$ cat config.mk
export PLATFORM = asap7
export DESIGN_NAME = inst_fetch_buf
export DESIGN_NICKNAME = d
export VERILOG_FILES = /design/src/rtl/inst_fetch_buf.sv
export SDC_FILE = /design/constraint.sdc
export NUM_CORES = 1
export LEC_CHECK = 0
export BUFFER_PORTS_ARGS = -buffer_cell BUFx4_ASAP7_75t_R
export CAP_MARGIN = 20
export CORE_ASPECT_RATIO = 0.6
export CORE_MARGIN = 1.2
export CORE_UTILIZATION = 60
export CORNER = TC
export DETAILED_ROUTE_END_ITERATION = 12
export PLACE_DENSITY = 0.84
export SLEW_MARGIN = 0
export SYNTH_ARGS = -nofsm -noshare
export SYNTH_HDL_FRONTEND = slang
export SYNTH_SLANG_ARGS = --single-unit
$ cat constraint.sdc
# times in ps, capacitances in fF
create_clock -name clk -period 325 [get_ports clk]
set_clock_uncertainty 5 [all_clocks]
set_input_delay 65 -clock clk [delete_from_list [all_inputs] [get_ports clk]]
set_output_delay 65 -clock clk [all_outputs]
set_load 2 [all_outputs]
$ cat src/rtl/inst_fetch_buf.sv
// Instruction fetch unit with prefetch FIFO.
// Fetches 32-bit words from instruction ROM over a req/ack handshake with one
// request outstanding. Buffers up to DEPTH {addr,inst} pairs for the decode
// stage. A redirect from ex flushes the FIFO and restarts fetch at the target.
//
// state   | meaning
// --------+----------------------------------------------------------------
// IDLE    | no request outstanding; issue when FIFO has room and no redirect
// WAIT    | request outstanding; push the returned word on ack
// DISCARD | request outstanding but redirected; drop the word on ack
module inst_fetch_buf #(
   parameter int          DEPTH    = 4,
   parameter logic [31:0] RESET_PC = 32'h0000_0000
) (
   input  logic        clk,
   input  logic        rst,
   output logic        rom_req_o,
   output logic [31:0] rom_addr_o,
   input  logic        rom_ack_i,
   input  logic [31:0] rom_rdata_i,
   input  logic        jump_en_i,
   input  logic [31:0] jump_addr_i,
   input  logic        hold_i,
   output logic        inst_valid_o,
   output logic [31:0] inst_o,
   output logic [31:0] inst_addr_o
);

   localparam int          AW   = $clog2(DEPTH);
   localparam int          CW   = AW + 1;
   localparam logic [CW-1:0] FULL = CW'(DEPTH);
   localparam logic [31:0] NOP  = 32'h0000_0013;

   typedef enum logic [1:0] {
      IDLE    = 2'd0,
      WAIT    = 2'd1,
      DISCARD = 2'd2
   } state_t;

   state_t        state;
   state_t        state_nxt;
   logic [31:0]   req_addr;
   logic [31:0]   fetch_pc;
   logic [31:0]   jump_tgt;
   logic [31:0]   mem_addr [DEPTH];
   logic [31:0]   mem_inst [DEPTH];
   logic [AW-1:0] wr_ptr;
   logic [AW-1:0] rd_ptr;
   logic [CW-1:0] count;
   logic          issue;
   logic          push;
   logic          pop;

   // Redirect target is always word aligned.
   assign jump_tgt     = jump_addr_i & ~32'h0000_0003;

   assign rom_req_o    = (state != IDLE);
   assign rom_addr_o   = req_addr;
   assign inst_valid_o = (count != '0);
   assign inst_o       = inst_valid_o ? mem_inst[rd_ptr] : NOP;
   assign inst_addr_o  = inst_valid_o ? mem_addr[rd_ptr] : 32'h0000_0000;

   // A redirect steals the pop so the flushed head is never credited.
   assign pop          = inst_valid_o && !hold_i && !jump_en_i;

   // FSM state register.
   always_ff @(posedge clk) begin
      if (rst) state <= IDLE;
      else     state <= state_nxt;
   end

   // Next-state and issue/push decode.
   always_comb begin
      state_nxt = state;
      issue     = 1'b0;
      push      = 1'b0;
      case (state)
         IDLE: begin
            if (!jump_en_i && (count < FULL)) begin
               issue     = 1'b1;
               state_nxt = WAIT;
            end
         end
         WAIT: begin
            if (rom_ack_i) begin
               push      = !jump_en_i;
               state_nxt = IDLE;
            end else if (jump_en_i) begin
               state_nxt = DISCARD;
            end
         end
         DISCARD: begin
            if (rom_ack_i) state_nxt = IDLE;
         end
         default: state_nxt = IDLE;
      endcase
   end

   // Fetch PC, request address, FIFO pointers and occupancy.
   always_ff @(posedge clk) begin
      if (rst) begin
         req_addr <= RESET_PC;
         fetch_pc <= RESET_PC;
         wr_ptr   <= '0;
         rd_ptr   <= '0;
         count    <= '0;
      end else begin
         if (issue) req_addr <= fetch_pc;
         if (jump_en_i) begin
            fetch_pc <= jump_tgt;
            wr_ptr   <= '0;
            rd_ptr   <= '0;
            count    <= '0;
         end else begin
            if (push) begin
               fetch_pc <= fetch_pc + 32'd4;
               wr_ptr   <= wr_ptr + AW'(1);
            end
            if (pop) rd_ptr <= rd_ptr + AW'(1);
            case ({push, pop})
               2'b10:   count <= count + CW'(1);
               2'b01:   count <= count - CW'(1);
               default: count <= count;
            endcase
         end
      end
   end

   // FIFO storage; contents are masked at the outputs when empty, so no reset.
   always_ff @(posedge clk) begin
      if (push) begin
         mem_addr[wr_ptr] <= req_addr;
         mem_inst[wr_ptr] <= rom_rdata_i;
      end
   end

endmodule

==> summary.txt, run 1 <==
Status
  – Violated checks: setup timing
  – Outcome: finished with violations

Cells and area
  – Final instance area: 252 um^2
  – Relative area change from synthesis to final layout: 16.4%
  – Final standard cell utilization of the core: 0.721
  – Share of cells above drive strength 1: 0.409
  – Final antenna diode count: 0
  – Highest-count cells in the layout ignoring fill and taps: DFFHQNx1_ASAP7_75t_R (317), NAND2x1_ASAP7_75t_R (246), INVx1_ASAP7_75t_R (197), OA21x2_ASAP7_75t_R (191), OA211x2_ASAP7_75t_R (156)
  – Nets: 1983
  – Commonest non-fill, non-tap cell in the layout: DFFHQNx1_ASAP7_75t_R
  – Count of non-filler cells in the finished layout: 2027

GRT
  – Total track usage: 0.121
  – Via count of the first global-routing pass: 14000
  – First-pass GRT wire length: 7.43 mm
  – Maximum number of pins on one net before global-route repair: 65
  – Remaining global-route overflow: 0

Place
  – Count of placed standard cells including taps: 1944
  – Final weighted congestion in routability-driven placement: 0.578
  – Port Buffers: 160
  – Placement Setup Slack: -3.82 ps
  – Detailed-placement wirelength estimate: 3.18 mm
  – Cell Area, Placed: 236 um^2

Yosys
  – Average cell area after synthesis: 0.125 um^2
  – Area share of the leading cell type in the synthesized netlist: 0.429
  – Cell count after synthesis: 1737
  – Cell Area, Synth: 217 um^2
  – Post-synthesis cell type count: 28
  – Yosys warning total: 1
  – Leading post-synthesis cells by cell area: DFFHQNx1_ASAP7_75t_R (43%), NAND2x1_ASAP7_75t_R (10%), OA21x2_ASAP7_75t_R (9.0%)
  – Sequential element share of the synthesized area: 0.429
  – Number of register bits inferred by synthesis: 319
  – Cell taking the most area after synthesis: DFFHQNx1_ASAP7_75t_R

Worst setup path
  – Startpoint class of the critical path: register
  – Crit path max fanout: 6
  – Type of the setup path with the least slack: reg2out
  – Cells along the critical path: BUFx6f -> BUFx12f -> BUFx8 -> OA211x2 -> OA21x2 -> BUFx4
  – Endpoint required time on the critical path: 255 ps
  – Signal arrival time at the worst endpoint: 330 ps
  – Max incr delay on CP: 73 ps
  – Slowest stage cell, crit path: DFFHQNx3_ASAP7_75t_R
  – Worst R2R Setup Slack: 9 ps
  – Endpoint type of the worst setup path: output port
  – Worst reg2reg path startpoint: fetch_pc[3]$_SDFFE_PP0P_

Detailed routing
  – Routed length on M3: 2.18 mm
  – M4 wire len: 634 um
  – Mean number of vias per cell: 7.96
  – DR pass1 iterations: 4
  – Wire length on M2: 1.98 mm
  – Number of nets with antenna violations after routing: 0
  – WL/cell: 2.44 um
  – Vias after detailed routing: 16100
  – Violation count after the first detailed-route iteration: 546
  – WL final: 4.94 mm
  – Number of DRC violations after detailed routing: 0

STA
  – Post-route minimum period: 400 ps
  – Number of pins with negative max-slew slack in the final report: 0
  – FMAX: 2500 MHz
  – Slew @ Worst Pin: 120 ps
  – RSZ-0062 raised after global routing: true
  – Max-slew headroom at the worst pin: 0.626
  – Finish-stage setup viols: 62
  – Final Hold Fails: 0
  – Slack of the critical path: -75.3 ps
  – Post-route clock period utilization: 1.23

Floorplan
  – Area of the die: 461 um^2
  – Core footprint: 350 um^2
  – Number of top-level pins: 167
  – Die Height: 17.1 um
  – Initial Utilization: 0.619
  – Die width: 26.9 um
  – Cell Rows: 53

Power
  – LEAKAGE: 272 nW
  – Peak ir drop on the vdd network: 4.49 mV
  – Power density over cell area: 10500 mW/mm^2

CTS
  – Htree depth: 1
  – Clock transition at the registers of the reported paths: 18 ps
  – Clock insertion delay at the later pin of the skew report: 86 ps
  – TritonCTS clock tree: done
  – Number of buffers inserted during clock tree synthesis: 17
  – CTS root buffer: BUFx8_ASAP7_75t_R
  – Clock tree sinks: 319
  – Maximum buffer depth of the clock tree: 3

Hold path
  – Worst min-delay path class: in2reg
  – Worst Hold Launch: rom_rdata_i[15]

Job
  – Max-cap violation count: 0
-- cell type report --
| type | instances | area [um^2] |
|---|---|---|
| repair buffers | 291 | 34.9 |
| fillers | 1758 | 97.7 |
| inverters | 199 | 8.82 |
| clock buffers | 24 | 5.83 |
| flip-flops and latches | 319 | 93.1 |
| clock inverters | 2 | 0.394 |
| well taps | 106 | 3.09 |
| multi-input cells | 1082 | 106 |
| tie cells | 4 | 0.175 |
-- flip-flops by register name, indices dropped and copies added (netlist names), named ones only --
signal and count:
mem_inst 128, mem_addr 120, fetch_pc 30, rom_addr_o 30, count 3, rd_ptr 2
state 2, wr_ptr 2
-- routing by layer --
layer / global-route usage / share of wire
M7: 0 / 0
M6: 0 / 0
M5: 0.0217 / 0.029
M4: 0.0381 / 0.13
M3: 0.221 / 0.44
M2: 0.315 / 0.40
-- metrics by stage --
stage	hold WS (ps)	TNS, ps	power (W)
4_1_cts	0.220	-4195	0.00264
5_1_grt	0.266	-4866	0.00271
3_5_place_dp	59.8	-46.1	0.00190
3_3_place_gp	58.5	-14.4	0.00189
6_report	4.53	-4289	0.00265
2_1_floorplan	58.6	0	0.00180
-- path summary, 6_finish.rpt --
path,endpoint,depth (start not counted)
worst min register to register,mem_inst[3][7]$_DFFE_PP_,2
worst min-delay path,mem_inst[1][15]$_DFFE_PP_,2
worst max register to register,fetch_pc[21]$_SDFFE_PP0P_,5
worst max-delay path,inst_addr_o[21],6
-- cell usage after synthesis (all sizes together) --
library cell	number
AOI21	3
INV	199
OR3	55
XNOR2	11
AND2	75
OR5	7
AO32	15
OA21	191
AO21	134
BUF	136
AO22	12
AND3	23
AND5	1
OR4	19
OA211	156
TIELO	1
OAI21	11
NOR3	2
NOR2	85
XOR2	1
AND4	4
DFFHQN	319
NAND2	260
OR2	17
-- kinds of logic after synthesis --
kind of cell	share of synthesized area
buf+inv	0.0863
other cells	0.000202
xor+xnor	0.00908
flops	0.429
simple gates	0.225
compound gates	0.251
-- worst max-delay path: cells and delay by family (launching register included) --
kind            cells  cell delay [ps]
compound gates      2               59
buf+inv             4              109
flops               1               73
-- power by group --
group	leakage [nW]	total [W]	switching [W]	internal, W
Combinational	191	0.000472	0.000178	0.000293
Clock	9.12	0.000766	0.000391	0.000375
Sequential	71.7	0.00141	0.0000951	0.00132
-- what timing repair did --
item | CTS | global route
pin swaps | 18 | 19
hold buffers | 8 | 19
gates cloned | 11 | 10
endpoints found under the hold margin | 11 | 27
setup buffers | 5 | 4
setup endpoints to repair | 63 | 63
gates resized for setup | 43 | 63
(Power assumes the default switching activity.)
==> run 2, diff against run 1 <==
BUFFER_PORTS_ARGS = not set   (was -buffer_cell BUFx4_ASAP7_75t_R)
CORE_UTILIZATION = 63   (was 60)
DONT_BUFFER_PORTS = 1   (was not set)
PLACE_DENSITY = 0.83   (was 0.84)
TNS_END_PERCENT = 30   (was not set)
==> summary.txt, run 2 (same netlist as run 1, synthesis figures left out) <==
Cells and area
  – Relative area change from synthesis to final layout: 10.7%
  – Nets: 1908 (-3.8%)
  – Final antenna diode count: 0 (unchanged)
  – Top reg by flops: mem_inst
  – Share of cells above drive strength 1: 0.384 (-0.0248)
  – Largest registers in the final layout: mem_inst (128), mem_addr (120)
  – Commonest non-fill, non-tap cell in the layout: DFFHQNx1_ASAP7_75t_R
  – Filler cell count: 1594 (-9.3%)
  – Count of non-filler cells in the finished layout: 1951 (-3.7%)
  – Highest-count cells in the layout ignoring fill and taps: DFFHQNx1_ASAP7_75t_R (317), NAND2x1_ASAP7_75t_R (249), INVx1_ASAP7_75t_R (197), OA21x2_ASAP7_75t_R (191), OA211x2_ASAP7_75t_R (156)
  – Number of flip-flops in the largest register: 128 (unchanged)
  – Final instance area: 240 um^2 (-4.9%)
  – Final standard cell utilization of the core: 0.716 (-0.00453)

Worst setup path
  – Worst R2R Setup Slack: 8 ps (about the same)
  – Slowest stage cell, crit path: DFFHQNx2_ASAP7_75t_R
  – Worst reg2reg path startpoint: state[1]$_SDFFE_PP0P_
  – Crit path max fanout: 40 (+34)
  – Cells along the critical path: INVx3 -> BUFx10 -> OA211x2 -> OA21x2
  – Endpoint type of the worst setup path: output port
  – Max incr delay on CP: 66 ps (-7 ps)
  – Endpoint required time on the critical path: 255 ps (about the same)
  – Type of the setup path with the least slack: reg2out
  – Signal arrival time at the worst endpoint: 311 ps (-19 ps)
  – Startpoint class of the critical path: register

Power
  – LEAKAGE: 243 nW (-11%)
  – Power density over cell area: 11000 mW/mm^2 (+4.4%)
  – Peak ir drop on the vdd network: 4.36 mV (-2.9%)

Hold path
  – Worst Hold Launch: jump_addr_i[7]
  – Worst min-delay path class: in2reg

Detailed routing
  – Routed length on M3: 2.04 mm (-6.4%)
  – Vias after detailed routing: 15800 (-1.9%)
  – Number of DRC violations after detailed routing: 0 (unchanged)
  – M4 wire len: 749 um (+18%)
  – WL final: 4.80 mm (-2.8%)
  – DR pass1 iterations: 4 (unchanged)
  – Wire length on M2: 1.88 mm (-5.1%)
  – WL/cell: 2.46 um (+0.99%)
  – Mean number of vias per cell: 8.11 (+1.9%)
  – Number of nets with antenna violations after routing: 0 (unchanged)
  – Violation count after the first detailed-route iteration: 473 (-13%)

Place
  – Port Buffers: 0 (-100%)
  – Placement Setup Slack: 17.3 ps (+21.1 ps)
  – Final weighted congestion in routability-driven placement: 0.575 (-0.38%)
  – Count of placed standard cells including taps: 1762 (-9.4%)
  – Cell Area, Placed: 217 um^2 (-8.0%)
  – Detailed-placement wirelength estimate: 3.01 mm (-5.2%)

CTS
  – TritonCTS clock tree: done
  – Htree depth: 1 (unchanged)
  – Clock tree sinks: 319 (unchanged)
  – Number of buffers inserted during clock tree synthesis: 16 (-1)
  – Clock insertion delay at the later pin of the skew report: 87 ps (about the same)
  – Maximum buffer depth of the clock tree: 3 (unchanged)
  – Clock transition at the registers of the reported paths: 20 ps (+2 ps)
  – CTS root buffer: BUFx8_ASAP7_75t_R

STA
  – Worst Hold Slack: 3.88 ps (-0.656 ps)
  – Number of pins with negative max-slew slack in the final report: 0 (unchanged)
  – Finish-stage setup viols: 62 (unchanged)
  – RSZ-0062 raised after global routing: true
  – Final Hold Fails: 0 (unchanged)
  – Post-route minimum period: 381 ps (-19.2 ps)
  – FMAX: 2620 MHz (+5.0%)
  – Post-route clock period utilization: 1.17 (-0.0590)
  – Slew @ Worst Pin: 147 ps (+27.1 ps)
  – Max-slew headroom at the worst pin: 0.541 (-0.0846)
  – Slack of the critical path: -56.1 ps (+19.2 ps)

Floorplan
  – Core footprint: 335 um^2 (-4.3%)
  – Number of top-level pins: 167 (unchanged)
  – Area of the die: 442 um^2 (-4.2%)
  – Cell Rows: 52 (-1.9%)
  – Initial Utilization: 0.647 (+0.0276)
  – Die width: 26.4 um (-2.2%)
  – Die Height: 16.8 um (-2.1%)

GRT
  – Remaining global-route overflow: 0 (unchanged)
  – Maximum number of pins on one net before global-route repair: 65 (unchanged)
  – Via count of the first global-routing pass: 13600 (-2.9%)
  – Total track usage: 0.126 (+0.00451)
  – First-pass GRT wire length: 7.31 mm (-1.5%)

Job
  – Max-cap violation count: 0 (unchanged)

Status
  – Violated checks: setup timing
  – Outcome: finished with violations
[run 2: cell types whose count changed in the layout (fill, tap and decap cells not counted), moves of 3 or more]
cell and delta:
BUFx2_ASAP7_75t_R +109, BUFx4_ASAP7_75t_R -140, NAND2x1_ASAP7_75t_R +3, BUFx6f_ASAP7_75t_R -29
NAND2x2_ASAP7_75t_R -3, BUFx12f_ASAP7_75t_R +4, BUFx3_ASAP7_75t_R -14
[run 2: final timing paths]
kind | endpoint | cells past startpoint
max | inst_addr_o[16] | 4
min | fetch_pc[7]$_SDFFE_PP0P_ | 4
max reg2reg | mem_inst[1][28]$_DFFE_PP_ | 8
min reg2reg | register | 2
[run 2: routing by layer]
metal,track usage,share of wire,vias to the layer above
M1,-,-,5946
M2,0.332,0.39,8468
M3,0.223,0.43,1261
M4,0.0465,0.16,150
M5,0.0181,0.027,0
M6,0,0,0
M7,0,0,-
[run 2: worst max-delay path, delay by kind of cell (launching register included)]
| family | cells | cell delay [ps] |
|---|---|---|
| AO/OA/AOI/OAI | 2 | 85 |
| buffers and inverters | 2 | 54 |
| flip-flops | 1 | 66 |
[run 2: where the power goes]
part           internal (W)  total, W  switching [W]
Combinational      0.000278  0.000452       0.000173
Clock              0.000380  0.000773       0.000392
Sequential          0.00131   0.00141      0.0000942
Total               0.00197   0.00263       0.000660
[run 2: final cells by class]
cell class              instances  area [um^2]  area share
tie cells                       4        0.175    0.000729
clock inverters                 2        0.394     0.00164
clock buffers                  24         5.92      0.0247
inverters                     199         8.79      0.0366
repair buffers                217         22.9      0.0955
flip-flops and latches        319         93.1       0.388
multi-input cells            1082          106       0.441
well taps                     104         3.03      0.0126
[run 2: through the flow]
| stage | power, W | TNS [ps] |
|---|---|---|
| after floorplan | 0.00180 | 0 |
| after global placement | 0.00183 | 0 |
| after detailed placement | 0.00184 | 0 |
| after CTS | 0.00262 | -3000 |
| after global routing | 0.00269 | -3655 |
| final | 0.00263 | -3173 |
[run 2: repair_timing]
action / in CTS / in global routing
endpoints found under the setup margin: 63 / 64
gates resized for setup: 53 / 28
setup buffers: 7 / 2
hold buffers: 137 / 1
endpoints found under the hold margin: 157 / 2
pin swaps: 15 / 34
cloned: 13 / 3
